`config.mk`:
```
export PLATFORM = asap7
export DESIGN_NAME = uart_receiver
export DESIGN_NICKNAME = d
export VERILOG_FILES = /design/src/rtl/uart_pkg.sv /design/src/rtl/uart_bit_timer.sv /design/src/rtl/uart_receiver.sv
export SDC_FILE = /design/constraint.sdc
export NUM_CORES = 1
export LEC_CHECK = 0
export BUFFER_PORTS_ARGS = -buffer_cell BUFx3_ASAP7_75t_R
export CAP_MARGIN = 20
export CORE_MARGIN = 2
export CORE_UTILIZATION = 40
export CORNER = TC
export DETAILED_ROUTE_END_ITERATION = 8
export PLACE_DENSITY = 0.6
export SETUP_SLACK_MARGIN = 2.0
export SKIP_LAST_GASP = 1
export SLEW_MARGIN = 25
export SYNTH_ARGS = -nofsm -noshare
export SYNTH_HDL_FRONTEND = slang
export SYNTH_HIERARCHICAL = 1
export SYNTH_MINIMUM_KEEP_SIZE = 0
export SYNTH_SLANG_ARGS = --single-unit
```
`constraint.sdc`:
```
# times in ps, capacitances in fF
create_clock -name CLK -period 382 [get_ports CLK]
set_input_delay 19.1 -clock CLK [delete_from_list [all_inputs] [get_ports CLK]]
set_output_delay 19.1 -clock CLK [all_outputs]
set_load 2 [all_outputs]
```
`src/rtl/uart_pkg.sv`:
```
// Shared UART definitions: frame constants and receiver FSM states.
package uart_pkg;

    localparam int DATA_BITS = 8;
    localparam int CNT_W     = 16;
    localparam int IDX_W     = 4;

    localparam logic IDLE_LEVEL = 1'b1;
    localparam logic START_BIT  = 1'b0;
    localparam logic STOP_BIT   = 1'b1;

    typedef enum logic [2:0] {
        IDLE,
        START,
        DATA,
        STOP,
        BREAK
    } uart_state_e;

endpackage

```
`src/rtl/uart_bit_timer.sv`:
```
// Per-bit cycle counter; strobe marks a full bit period, mid marks half a bit.
module uart_bit_timer
    import uart_pkg::*;
#(
    parameter int unsigned CLKS_PER_BIT = 1
) (
    input  logic clk,
    input  logic rst,
    input  logic restart,
    output logic strobe,
    output logic mid
);

    localparam int unsigned HALF = CLKS_PER_BIT / 2;
    localparam logic [CNT_W-1:0] LAST = CNT_W'(CLKS_PER_BIT - 1);
    localparam logic [CNT_W-1:0] HALF_LAST =
        (HALF > 0) ? CNT_W'(HALF - 1) : '0;

    logic [CNT_W-1:0] cnt_q;
    logic [CNT_W-1:0] cnt_d;

    always_comb begin
        cnt_d = cnt_q + 1'b1;
        if (restart || cnt_q == LAST) begin
            cnt_d = '0;
        end
    end

    always_ff @(posedge clk) begin
        if (rst) begin
            cnt_q <= '0;
        end else begin
            cnt_q <= cnt_d;
        end
    end

    assign strobe = (cnt_q == LAST);
    assign mid    = (cnt_q == HALF_LAST);

endmodule

```
`src/rtl/uart_receiver.sv`:
```
// 8N1 UART receiver, MSB first, with a one-byte valid/ready output register.
module uart_receiver
    import uart_pkg::*;
#(
    parameter int unsigned CLKS_PER_BIT = 1
) (
    input  logic       CLK,
    input  logic       RESET,
    input  logic       rx,
    output logic [7:0] data,
    output logic       valid,
    input  logic       ready,
    output logic       framing_error,
    output logic       overrun
);

    localparam int unsigned HALF = CLKS_PER_BIT / 2;
    localparam logic [IDX_W-1:0] LAST_IDX = IDX_W'(DATA_BITS - 1);

    uart_state_e      state_q, state_d;
    logic [IDX_W-1:0] idx_q, idx_d;
    logic [7:0]       shift_q, shift_d;
    logic [7:0]       data_q, data_d;
    logic             valid_q, valid_d;
    logic             fe_q, fe_d;
    logic             ov_q, ov_d;

    logic restart;
    logic strobe;
    logic mid;

    uart_bit_timer #(
        .CLKS_PER_BIT(CLKS_PER_BIT)
    ) u_timer (
        .clk    (CLK),
        .rst    (RESET),
        .restart(restart),
        .strobe (strobe),
        .mid    (mid)
    );

    always_comb begin
        state_d = state_q;
        idx_d   = idx_q;
        shift_d = shift_q;
        data_d  = data_q;
        valid_d = valid_q && !ready;
        fe_d    = 1'b0;
        ov_d    = 1'b0;
        restart = 1'b0;
        unique case (state_q)
            IDLE: begin
                if (rx == START_BIT) begin
                    restart = 1'b1;
                    idx_d   = '0;
                    state_d = (HALF == 0) ? DATA : START;
                end
            end
            START: begin
                if (mid) begin
                    if (rx == IDLE_LEVEL) begin
                        state_d = IDLE;
                    end else begin
                        restart = 1'b1;
                        state_d = DATA;
                    end
                end
            end
            DATA: begin
                if (strobe) begin
                    shift_d = {shift_q[6:0], rx};
                    idx_d   = idx_q + 1'b1;
                    if (idx_q == LAST_IDX) begin
                        state_d = STOP;
                    end
                end
            end
            STOP: begin
                if (strobe) begin
                    idx_d   = '0;
                    state_d = IDLE;
                    if (rx == STOP_BIT) begin
                        // Load only when the held byte is gone or leaving now
                        if (!valid_q || ready) begin
                            data_d  = shift_q;
                            valid_d = 1'b1;
                        end else begin
                            ov_d = 1'b1;
                        end
                    end else begin
                        fe_d    = 1'b1;
                        state_d = BREAK;
                    end
                end
            end
            BREAK: begin
                if (rx == IDLE_LEVEL) begin
                    state_d = IDLE;
                end
            end
            default: begin
                state_d = IDLE;
            end
        endcase
    end

    always_ff @(posedge CLK) begin
        if (RESET) begin
            state_q <= IDLE;
            idx_q   <= '0;
            shift_q <= '0;
            data_q  <= '0;
            valid_q <= 1'b0;
            fe_q    <= 1'b0;
            ov_q    <= 1'b0;
        end else begin
            state_q <= state_d;
            idx_q   <= idx_d;
            shift_q <= shift_d;
            data_q  <= data_d;
            valid_q <= valid_d;
            fe_q    <= fe_d;
            ov_q    <= ov_d;
        end
    end

    assign data          = data_q;
    assign valid         = valid_q;
    assign framing_error = fe_q;
    assign overrun       = ov_q;

endmodule
```
`asap7_excerpts/config.mk`:
```
# Excerpt of asap7/config.mk
# The design's config.mk overrides what is set with ?=.
export DONT_USE_CELLS          = *x1p*_ASAP7* *xp*_ASAP7*
export DONT_USE_CELLS          += SDF* ICG*
export IO_PLACER_H             ?= M4
export IO_PLACER_V             ?= M5
export PLACE_DENSITY ?= 0.60
export MIN_ROUTING_LAYER       ?= M2
export MIN_CLK_ROUTING_LAYER   ?= M4
export MAX_ROUTING_LAYER       ?= M7
```
`asap7_excerpts/tech.lef`:
```
# Excerpt of asap7/lef/asap7_tech_1x_201209.lef
LAYER M1
  TYPE ROUTING ;
  DIRECTION VERTICAL ;
  PITCH 0.036 ;
  WIDTH 0.018 ;
END M1
LAYER M2
  TYPE ROUTING ;
  DIRECTION HORIZONTAL ;
  WIDTH 0.018 ;
  PITCH 0.045 0.036 ;
END M2
LAYER M3
  TYPE ROUTING ;
  DIRECTION VERTICAL ;
  PITCH 0.036 ;
  WIDTH 0.018 ;
END M3
LAYER M4
  TYPE ROUTING ;
  DIRECTION HORIZONTAL ;
  PITCH 0.048 ;
  WIDTH 0.024 ;
END M4
LAYER M5
  TYPE ROUTING ;
  DIRECTION VERTICAL ;
  PITCH 0.048 ;
  WIDTH 0.024 ;
END M5
LAYER M6
  TYPE ROUTING ;
  DIRECTION HORIZONTAL ;
  PITCH 0.064 ;
  WIDTH 0.032 ;
END M6
LAYER M7
  TYPE ROUTING ;
  DIRECTION VERTICAL ;
  PITCH 0.064 ;
  WIDTH 0.032 ;
  TYPE ROUTING ;
  DIRECTION VERTICAL ;
END M7
# Excerpt of asap7/lef/asap7sc7p5t_28_R_1x_220121a.lef
SITE asap7sc7p5t
  CLASS CORE ;
  SIZE 0.054 BY 0.270 ;
END asap7sc7p5t
```
`asap7_excerpts/setRC.tcl`:
```
# Excerpt of asap7/setRC.tcl
# Resistance in kohm and capacitance in fF, per um of wire. Final timing uses extracted values instead.
set_layer_rc -layer M2 -resistance 4.62311E-02 -capacitance 1.84542E-01
set_layer_rc -layer M3 -resistance 3.63251E-02 -capacitance 1.53955E-01
set_layer_rc -layer M4 -resistance 2.03083E-02 -capacitance 1.89434E-01
set_layer_rc -layer M5 -resistance 1.93005E-02 -capacitance 1.71593E-01
set_layer_rc -layer M6 -resistance 1.18619E-02 -capacitance 1.76146E-01
set_layer_rc -layer M7 -resistance 1.25311E-02 -capacitance 1.47030E-01
set_wire_rc -signal -resistance 3.23151E-02 -capacitance 1.73323E-01
set_wire_rc -clock -resistance 5.13971E-02 -capacitance 1.44549E-01
```
`asap7_excerpts/cells.lib`:
```
/* Excerpt of the cell library that the flow read, with its values unchanged. Cells: for some kinds
   of gate, the type with the most instances after synthesis of the first run. Some cells of the
   worst setup path after synthesis of the first run are included. Delay tables are given for some
   arcs of that path. The other tables are samples, cut to their first index points. All files have
   the units and conditions of the first. Everything else is left out. */
/* asap7/lib/NLDM/asap7sc7p5t_INVBUF_RVT_TT_nldm_220122.lib.gz */
library (asap7sc7p5t_INVBUF_RVT_TT_nldm_211120) {
  delay_model : table_lookup;
  capacitive_load_unit (1,ff);
  leakage_power_unit : "1pW";
  time_unit : "1ps";
  voltage_unit : "1V";
  nom_temperature : 25;
  nom_voltage : 0.7;
  operating_conditions (PVT_0P7V_25C) {
    process : 1;
    temperature : 25;
    voltage : 0.7;
  }
  lu_table_template (delay_template_7x7_x1) {
    variable_1 : input_net_transition;
    variable_2 : total_output_net_capacitance;
  }
  cell (BUFx12f_ASAP7_75t_R) {
    area : 0.26244;
    pin (Y) {
      direction : output;
      function : "A";
      timing () {
        related_pin : "A";
        timing_sense : positive_unate;
        timing_type : combinational;
        cell_rise (delay_template_7x7_x1) {
          index_1 ("5, 10, 20, 40, 80, 160, 320");
          index_2 ("5.76, 11.52, 23.04, 46.08, 92.16, 184.32, 368.64");
          values ( \
            "15.1862, 17.7752, 22.2719, 30.6077, 46.8387, 79.0733, 143.455", \
            "16.961, 19.547, 24.0485, 32.4115, 48.6556, 80.9249, 145.258", \
            "20.194, 22.7676, 27.2723, 35.6106, 51.8465, 84.1, 148.491", \
            "25.062, 27.7024, 32.2982, 40.6709, 56.8764, 89.1262, 153.534", \
            "31.7529, 34.5034, 39.1339, 47.5545, 63.868, 96.2138, 160.479", \
            "40.5799, 43.5814, 48.4611, 56.9025, 73.1442, 105.411, 169.9", \
            "51.7309, 55.1891, 60.4784, 69.1332, 85.4139, 117.54, 181.874" \
          );
        }
      }
    }
    pin (A) {
      direction : input;
      capacitance : 2.34288;
    }
  }
  cell (INVx1_ASAP7_75t_R) {
    area : 0.04374;
    leakage_power () {
      value : 51.1588;
    }
    pin (Y) {
      direction : output;
      function : "!A";
    }
    pin (A) {
      direction : input;
      capacitance : 0.619928;
    }
  }
}
/* asap7/lib/NLDM/asap7sc7p5t_OA_RVT_TT_nldm_211120.lib.gz */
library (asap7sc7p5t_OA_RVT_TT_nldm_211120) {
  cell (OA211x2_ASAP7_75t_R) {
    area : 0.11664;
    leakage_power () {
      value : 158.446;
    }
    pin (Y) {
      direction : output;
      function : "(A1 * B * C) + (A2 * B * C)";
    }
    pin (A1) {
      direction : input;
      capacitance : 0.488092;
    }
    pin (A2) {
      direction : input;
      capacitance : 0.516908;
    }
    pin (B) {
      direction : input;
      capacitance : 0.393812;
    }
    pin (C) {
      direction : input;
      capacitance : 0.404454;
    }
  }
}
/* asap7/lib/NLDM/asap7sc7p5t_SEQ_RVT_TT_nldm_220123.lib */
library (asap7sc7p5t_SEQ_RVT_TT_nldm_220123) {
  power_lut_template (passive_power_template_7x1) {
    variable_1 : input_transition_time;
  }
  cell (DFFHQNx1_ASAP7_75t_R) {
    area : 0.2916;
    leakage_power () {
      value : 229.737;
    }
    pin (QN) {
      direction : output;
      function : "IQN";
    }
    pin (CLK) {
      direction : input;
      capacitance : 0.474736;
      internal_power () {
        when : "(!D * !QN)";
        fall_power (passive_power_template_7x1) {
          index_1 ("5, 10, 20");
          values ( \
            "0.573837, 0.570405, 0.564506" \
          );
        }
      }
    }
    pin (D) {
      direction : input;
      capacitance : 0.558822;
    }
    ff (IQN,IQNN) {
      clocked_on : "CLK";
      next_state : "!D";
    }
  }
}
/* asap7/lib/NLDM/asap7sc7p5t_SIMPLE_RVT_TT_nldm_211120.lib.gz */
library (asap7sc7p5t_SIMPLE_RVT_TT_nldm_211120) {
  lu_table_template (delay_template_7x7_x1) {
    variable_1 : input_net_transition;
    variable_2 : total_output_net_capacitance;
  }
  cell (AND3x1_ASAP7_75t_R) {
    area : 0.08748;
    leakage_power () {
      value : 100.76;
    }
    pin (Y) {
      direction : output;
      function : "(A * B * C)";
    }
    pin (A) {
      direction : input;
      capacitance : 0.589755;
    }
    pin (B) {
      direction : input;
      capacitance : 0.553015;
    }
    pin (C) {
      direction : input;
      capacitance : 0.55229;
    }
  }
  cell (AND5x1_ASAP7_75t_R) {
    area : 0.11664;
    pin (Y) {
      direction : output;
      function : "(A * B * C * D * E)";
      timing () {
        related_pin : "E";
        timing_sense : positive_unate;
        timing_type : combinational;
        cell_rise (delay_template_7x7_x1) {
          index_1 ("5, 10, 20, 40, 80, 160, 320");
          index_2 ("5.76, 11.52, 23.04, 46.08, 92.16, 184.32, 368.64");
          values ( \
            "60.6385, 84.1885, 129.857, 220.712, 402.285, 765.358, 1491.16", \
            "61.6169, 85.1596, 130.832, 221.673, 403.258, 766.331, 1492.13", \
            "63.2084, 86.7433, 132.407, 223.264, 404.848, 767.922, 1493.72", \
            "65.7611, 89.3145, 134.986, 225.854, 407.423, 770.498, 1496.3", \
            "69.8445, 93.4479, 139.169, 230.035, 411.609, 774.541, 1500.48", \
            "75.2529, 99.0913, 145.077, 236.026, 417.502, 780.467, 1506.36", \
            "82.703, 106.835, 152.879, 243.945, 425.784, 788.803, 1514.52" \
          );
        }
      }
    }
    pin (A) {
      direction : input;
      capacitance : 0.515454;
    }
    pin (B) {
      direction : input;
      capacitance : 0.467662;
    }
    pin (C) {
      direction : input;
      capacitance : 0.466734;
    }
    pin (D) {
      direction : input;
      capacitance : 0.468173;
    }
    pin (E) {
      direction : input;
      capacitance : 0.505024;
    }
  }
  cell (NAND2x1_ASAP7_75t_R) {
    area : 0.08748;
    leakage_power () {
      value : 91.2355;
    }
    pin (Y) {
      direction : output;
      function : "(!A) + (!B)";
      timing () {
        related_pin : "B";
        timing_sense : negative_unate;
        timing_type : combinational;
        cell_fall (delay_template_7x7_x1) {
          index_1 ("5, 10, 20, 40, 80, 160, 320");
          index_2 ("0.72, 1.44, 2.88, 5.76, 11.52, 23.04, 46.08");
          values ( \
            "6.5223, 8.65977, 12.8212, 21.0656, 37.5115, 70.413, 136.198", \
            "8.14373, 10.2745, 14.4145, 22.6994, 39.1016, 72.107, 137.834", \
            "10.2158, 13.1088, 17.7457, 25.9856, 42.3784, 75.3163, 141.036", \
            "12.9037, 16.8992, 23.1671, 32.7547, 49.335, 82.1571, 147.899", \
            "15.9811, 21.3879, 30.0204, 43.0511, 62.8081, 95.4389, 161.352", \
            "19.2702, 26.6206, 38.4652, 56.308, 82.4591, 122.475, 188.335", \
            "21.6028, 31.7518, 47.6553, 72.2157, 108.6, 161.703, 241.635" \
          );
        }
      }
    }
    pin (A) {
      direction : input;
      capacitance : 0.990183;
    }
    pin (B) {
      direction : input;
      capacitance : 0.990331;
    }
  }
}
```
======== Use of the excerpt's cells after synthesis of the first run ========
cells by type
  cell type                      count  area of all instances (um^2)
  DFFHQNx1                       42     12.247
  INVx1                          26     1.137
  NAND2x1                        25     2.187
  OA211x2                        22     2.566
  AND3x1                         13     1.137
  AND5x1                         2      0.233
  BUFx12f                        1      0.262
  types not in the excerpt (24)  75     8.019
  total                          206    27.789

======== Worst setup path after synthesis of the first run, arc by arc ========
No wires, ideal clock.
launch
  path kind ............................... register to register
  launch clock arrival .................... 0.0 ps
arc by arc
  cell type  timing arc  edge in and out  input slew (ps)  fanout  output load (fF)  cell delay (ps)  output arrival (ps)
  DFFHQNx1   CLK to QN   rise to rise     0.0              4       3.00              58.5             58.5
  AND4x1     B to Y      rise to rise     38.1             1       0.51              34.0             92.5
  AND5x1     E to Y      rise to rise     13.3             2       1.30              43.9             136.4
  AND2x2     A to Y      rise to rise     22.1             3       1.67              24.2             160.6
  BUFx2      A to Y      rise to rise     13.0             6       4.77              27.2             187.8
  AND5x2     E to Y      rise to rise     24.7             3       1.67              44.1             231.9
  OA21x2     B to Y      rise to rise     17.9             1       1.20              24.1             256.0
  BUFx6f     A to Y      rise to rise     11.6             7       8.28              21.2             277.3
  BUFx12f    A to Y      rise to rise     16.4             10      6.11              19.2             296.5
  NAND2x1    B to Y      rise to fall     9.8              1       0.39              7.1              303.5
  OA211x2    B to Y      fall to fall     9.4              1       0.56              34.2             337.7
end of the path
  arrival time ............................ 337.7 ps
  data required time ...................... 375.2 ps
  slack ................................... 37.5 ps

==> results of run 1 <==
## area by class of cell
type | count | area, um2 | share of cell area
sequential | 42 | 12.2 | 0.392
clock inverter | 1 | 0.0729 | 0.00233
timing repair buffer | 22 | 1.87 | 0.0597
tap | 60 | 1.75 | 0.0560
clock buffer | 7 | 0.773 | 0.0247
inverter | 27 | 1.20 | 0.0383
multi-input combinational | 129 | 13.3 | 0.427
## metrics by stage
stage	power, uW	instance area [um2]
final	255	31.2
after global placement	181	30.1
after floorplan	178	27.8
after global routing	263	31.2
after detailed placement	181	30.1
after CTS	257	31.2
## timing repair
| item | 4_1_cts | 5_1_grt |
|---|---|---|
| resized for setup | 0 | 0 |
| hold endpoints to repair | 6 | 0 |
| endpoints found under the setup margin | 0 | 0 |
| hold buffers | 4 | 0 |
## power by group through the flow
stage / clock, uW / combinational [uW] / sequential, uW
after CTS: 81.2 / 31.2 / 144
after global routing: 84.9 / 32.8 / 145
after detailed placement: 0 / 30.4 / 151
after global placement: 0 / 30.3 / 151
final: 79.4 / 31.1 / 144
after floorplan: 0 / 28.5 / 150
## logic make-up after synthesis
| logic type | count (synthesis) |
|---|---|
| buffers and inverters | 35 |
| AND/OR/NAND/NOR | 82 |
| flip-flops | 42 |
| XOR/XNOR | 4 |
| AO/OA/AOI/OAI | 43 |
## registers in the layout (all words and copies together), names as in the netlist
| signal | count |
|---|---|
| state_q | 3 |
| idx_q | 4 |
| valid | 1 |
| data | 8 |
| framing_error | 1 |
| overrun | 1 |
| u_timer/cnt_q | 16 |
| shift_q | 8 |
## final timing paths
check,start,end,slack [ps],cells past startpoint
max,u_timer/cnt_q[13],data[7],35,8
max reg2reg,u_timer/cnt_q[13],data[7],35,8
min,RESET,state_q[1],8,4
min reg2reg,u_timer/cnt_q[5],u_timer/cnt_q[5],67,2
## cells in the mapped netlist, types with 4 or more instances
cell / n
AO21x1: 6
OR4x1: 4
OA211x2: 22
AND3x1: 13
AND2x2: 8
OAI21x1: 8
NOR2x1: 4
DFFHQNx1: 42
OR3x1: 8
INVx1: 26
OR2x2: 7
NAND2x1: 25
## routing by layer
layer / global-route usage / wire length (um)
M2: 0.0816 / 186
M3: 0.0633 / 191
M4: 0.0150 / 25
M5: 0.0105 / 10
M6: 0 / 0
M7: 0 / 0
## critical path: cells and delay by family (launching register included)
| family | cells | cell delay (ps) |
|---|---|---|
| AND/OR/NAND/NOR | 5 | 162 |
| AO/OA/AOI/OAI | 2 | 85 |
| buffers and inverters | 1 | 24 |
| flip-flops | 1 | 72 |
==> impl_metrics.py, run 1 <==
metrics = {
    "timing": {
        "post-route-period-util": 0.908,
        "final_hold_viol_count": 0,
        "fin_crit_ps": 347,
        "skew_ps": 4.52,
        "setup_slack_ps": 35.1,
        "relSlewSlack": 0.597,
        "worst_slew_pin_slew_ps": 129,
        "hold_slack_ps": 7.54,
        "rsz0062_at_grt": "no",
        "max_freq_ghz": 2.88,
        "final-setup-viol-count": 0,
        "final.setup.tns_ps": 0,
        "finalMaxSlewViolations": 0,
    },
    "floorplanning": {
        "dieArea_um2": 152,
        "die_h_um": 12.3,
        "io_pins": 15,
        "fp.dieW_um": 12.3,
        "core_um2": 66.9,
        "initial_utilization": 0.415,
        "num_rows": 30,
    },
    "detailed_routing": {
        "drt_iter0_markers": 64,
        "routed_wl_um": 413,
        "via_per_inst": 6.14,
        "drc": 0,
        "postRouteAntennaNets": 0,
        "first_pass_iters": 2,
        "routed-via-count": 1768,
        "wl_per_cell_um": 1.43,
    },
    "synthesis": {
        "synthArstFlopShare": 0,
        "syn_area_per_cell_um2": 0.135,
        "synth_comb_area_leader": "simple AND/OR/NAND/NOR gates",
        "yosys-top-cells-area": "DFFHQNx1, OA211x2, NAND2x1",
        "synth_ff_type": "DFFHQNx1",
        "post-synth-top-area-cell": "DFFHQNx1",
        "synth_seq_cells": 42,
        "netlist_area_um2": 27.8,
        "yosysTopAreaCellShare": 0.441,
        "syn-num-nets": 210,
        "yosys_warnings": 33,
        "yosys.area_share.adder": 0,
        "ys_types": 31,
        "yosys.area_share.simple": 0.280,
        "synth-compound-area-share": 0.177,
        "synth-xor-area-share": 0.0231,
        "seq_area_frac_synth": 0.441,
        "syn_inst": 206,
    },
    "critical_path": {
        "crit_path_max_incr_delay_ps": 72,
        "arrival_ps": 403,
        "cp_slowest_cell": "DFFHQNx1",
        "path_class": "reg2reg",
        "worstPathRequired_ps": 438,
        "cp_max_fo": 16,
        "critPathLaunchType": "flop",
        "cp-end-kind": "flop",
        "path_cells": "AND4x1, AND5x1, AND2x2, BUFx3, AND5x2, OA21x2, NAND2x1, OA211x2",
    },
    "clocking": {
        "clkTransAtPathRegs_ps": 38,
        "cts_buffer_depth": 2,
        "cts_root_buf": "BUFx2",
        "cts_tree": "done",
        "cts.sinks": 42,
        "cts_setup_buffers": 0,
        "cts_max_level": 2,
        "cts_buffers": 5,
        "clkLatencyLatePin_ps": 55,
    },
    "power_and_ir_drop": {
        "power_frac_comb": 0.122,
        "vdd.ir_drop.worst_v": 0.00156,
        "p_sw_uw": 65.7,
        "cellPowerDensity_nw_per_um2": 8160,
        "clockPowerShare": 0.311,
        "intPower_uw": 189,
        "power.share.sequential": 0.567,
        "p_leak_uw": 0.0294,
        "swShare": 0.258,
    },
    "min_path": {
        "hold_path_class": "in2reg",
    },
    "place": {
        "gp_congestion": 0.540,
        "dp_slack_ps": 36.6,
        "dp.cells": 276,
        "io_buffers": 14,
        "dpl.hpwl_um": 298,
    },
    "final_layout": {
        "final_cell_mix": "DFFHQNx1, INVx1, NAND2x1, OA211x2, BUFx3",
        "post-route-util": 0.467,
        "fin_nets": 231,
        "area_growth_pct": 12.4,
        "num_antenna_cells": 0,
        "drive_above_1_share": 0.360,
        "fin_cells": 288,
        "layout_commonest_cell": "DFFHQNx1",
        "nFillCells": 346,
    },
    "global_routing": {
        "grt_pass1_vias": 1576,
        "grt_remaining_overflow": 0,
        "grt_max_degree": 25,
        "grt_pass1_wl_um": 703,
        "grtUsageTotal": 0.0348,
    },
    "run": {
        "cap_violations": 0,
    },
    "outcome": {
        "outcome": "finished, final reports clean",
    },
}
Power figures use the tool's default switching activity.
==> run 2, diff against run 1 <==
- CTS_BUF_LIST: unset -> BUFx8_ASAP7_75t_R
==> run 2 against run 1 <==
  * Via count fell by 2.7%
  * Global-route usage barely moved
  * Final cell count fell by 1.0%
  * Hold slack got worse by 2.5 ps
  * Design area did not move
  * Total power rose by 5.1%
  * Critical path depth did not move
  * Fmax rose by 0.23%
  * Sequential power barely moved
  * Routed wire length fell by 0.97%
  * Critical path type unchanged
==> impl_metrics.py, run 2 (same netlist as run 1, synthesis figures left out) <==
metrics = {
    "timing": {
        "finalMaxSlewViolations": 0,
        "fin_crit_ps": 346,
        "worst_slew_pin_slew_ps": 128,
        "final-setup-viol-count": 0,
        "relSlewSlack": 0.601,
        "max_freq_ghz": 2.89,
        "final.setup.tns_ps": 0,
        "rsz0062_at_grt": "no",
        "skew_ps": 2.31,
        "post-route-period-util": 0.906,
        "final_hold_viol_count": 0,
    },
    "global_routing": {
        "grtUsageTotal": 0.0349,
        "grt_max_degree": 25,
        "grt_remaining_overflow": 0,
        "grt_pass1_vias": 1563,
        "grt_pass1_wl_um": 701,
    },
    "floorplanning": {
        "initial_utilization": 0.415,
        "core_um2": 66.9,
        "dieArea_um2": 152,
        "fp.dieW_um": 12.3,
        "io_pins": 15,
        "die_h_um": 12.3,
        "num_rows": 30,
    },
    "detailed_routing": {
        "drt_iter0_markers": 62,
        "routed-via-count": 1720,
        "first_pass_iters": 4,
        "dr_wl_m4_um": 25,
        "postRouteAntennaNets": 0,
        "m3_length_um": 190,
        "routed_wl_um": 409,
        "highest-signal-layer": "M5",
        "drc": 0,
        "wl_per_cell_um": 1.44,
        "m2_length_um": 182,
        "via_per_inst": 6.04,
    },
    "clocking": {
        "cts_buffer_depth": 2,
        "cts_resized": 0,
        "cts_setup_buffers": 0,
        "cts_tree": "done",
        "cts.sinks": 42,
        "cts_max_level": 2,
        "cts_buffers": 5,
        "clkLatencyLatePin_ps": 48,
        "clkTransAtPathRegs_ps": 16,
        "cts_root_buf": "BUFx8",
    },
    "outcome": {
        "outcome": "finished, final reports clean",
    },
    "final_layout": {
        "top_register": "u_timer/cnt_q",
        "fin_cells": 285,
        "area_growth_pct": 12.4,
        "nFillCells": 336,
        "layout_commonest_cell": "DFFHQNx1",
        "multi_input_area_um2": 13.3,
        "num_antenna_cells": 0,
        "final_cell_mix": "DFFHQNx1, INVx1, NAND2x1, OA211x2, BUFx3",
        "largest_reg_flops": 16,
        "final_area_um2": 31.2,
        "fin_nets": 228,
        "regArea_um2": 12.2,
        "drive_above_1_share": 0.351,
    },
    "critical_path": {
        "cp_max_fo": 16,
        "worstPathRequired_ps": 425,
        "arrival_ps": 389,
        "cp-end-kind": "flop",
        "path_class": "reg2reg",
        "critPathLaunchType": "flop",
    },
    "power_and_ir_drop": {
        "p_total_uw": 268,
        "p_leak_uw": 0.0295,
        "vdd.ir_drop.worst_v": 0.00198,
        "cellPowerDensity_nw_per_um2": 8580,
    },
    "place": {
        "dpl.hpwl_um": 298,
        "gp_congestion": 0.540,
        "dp.cells": 276,
        "placed_area_um2": 30.1,
        "io_buffers": 14,
    },
    "min_path": {
        "hold_path_class": "in2reg",
    },
    "run": {
        "cap_violations": 0,
    },
}
## run 2: cell types whose count changed in the layout (fill, tap and decap cells not counted), sizes merged
cell  before  now
INV       28   30
BUF       29   24
## run 2: layer usage
layer,global-route usage,vias to the layer above
M7,0,-
M3,0.0639,55
M1,-,745
M2,0.0806,904
M5,0.0121,0
M4,0.0142,16
M6,0,0
## run 2: layout make-up
class / count / share of cell area
Clock buffer: 5 / 0.0280
Clock inverter: 3 / 0.00607
Multi-Input combinational cell: 129 / 0.427
Timing Repair Buffer: 19 / 0.0527
Inverter: 27 / 0.0383
Sequential cell: 42 / 0.392
Tap cell: 60 / 0.0560
## run 2: metrics by stage
| step | util | hold WS [ps] | worst slack [ps] |
|---|---|---|---|
| floorplan | - | 31.1 | 37.5 |
| global placement | 0.450 | 48.6 | 38.3 |
| detailed placement | 0.450 | 48.3 | 36.6 |
| CTS | 0.467 | 4.28 | 35.9 |
| global route | 0.467 | 5.35 | 23.8 |
| finish | 0.467 | 5.06 | 35.9 |
## run 2: worst max-delay path, cell delays in order (launching register included)
cell	delay, ps
DFFHQNx1	66
AND4x1	36
AND5x1	44
AND2x2	23
BUFx3	24
AND5x2	44
OA21x2	49
NAND2x1	14
OA211x2	37
## run 2: repair_timing
action,CTS,global route
hold buffers,1,0
setup endpoints to repair,0,0
endpoints found under the hold margin,1,0
## run 2: report_power, final
group	switching [uW]	internal [uW]	total [uW]
clock network	44.4	47.0	91.4
registers	6.50	140	146
logic	16.0	14.6	30.6
## run 2: worst paths after layout
path | start | to | slack [ps] | cells past startpoint
worst max-delay path | u_timer/cnt_q[13] | data[5] | 36 | 8
worst min register to register | u_timer/cnt_q[5] | u_timer/cnt_q[5] | 69 | 2
worst max register to register | u_timer/cnt_q[13] | data[5] | 36 | 8
worst min-delay path | RESET | state_q[1] | 5 | 3
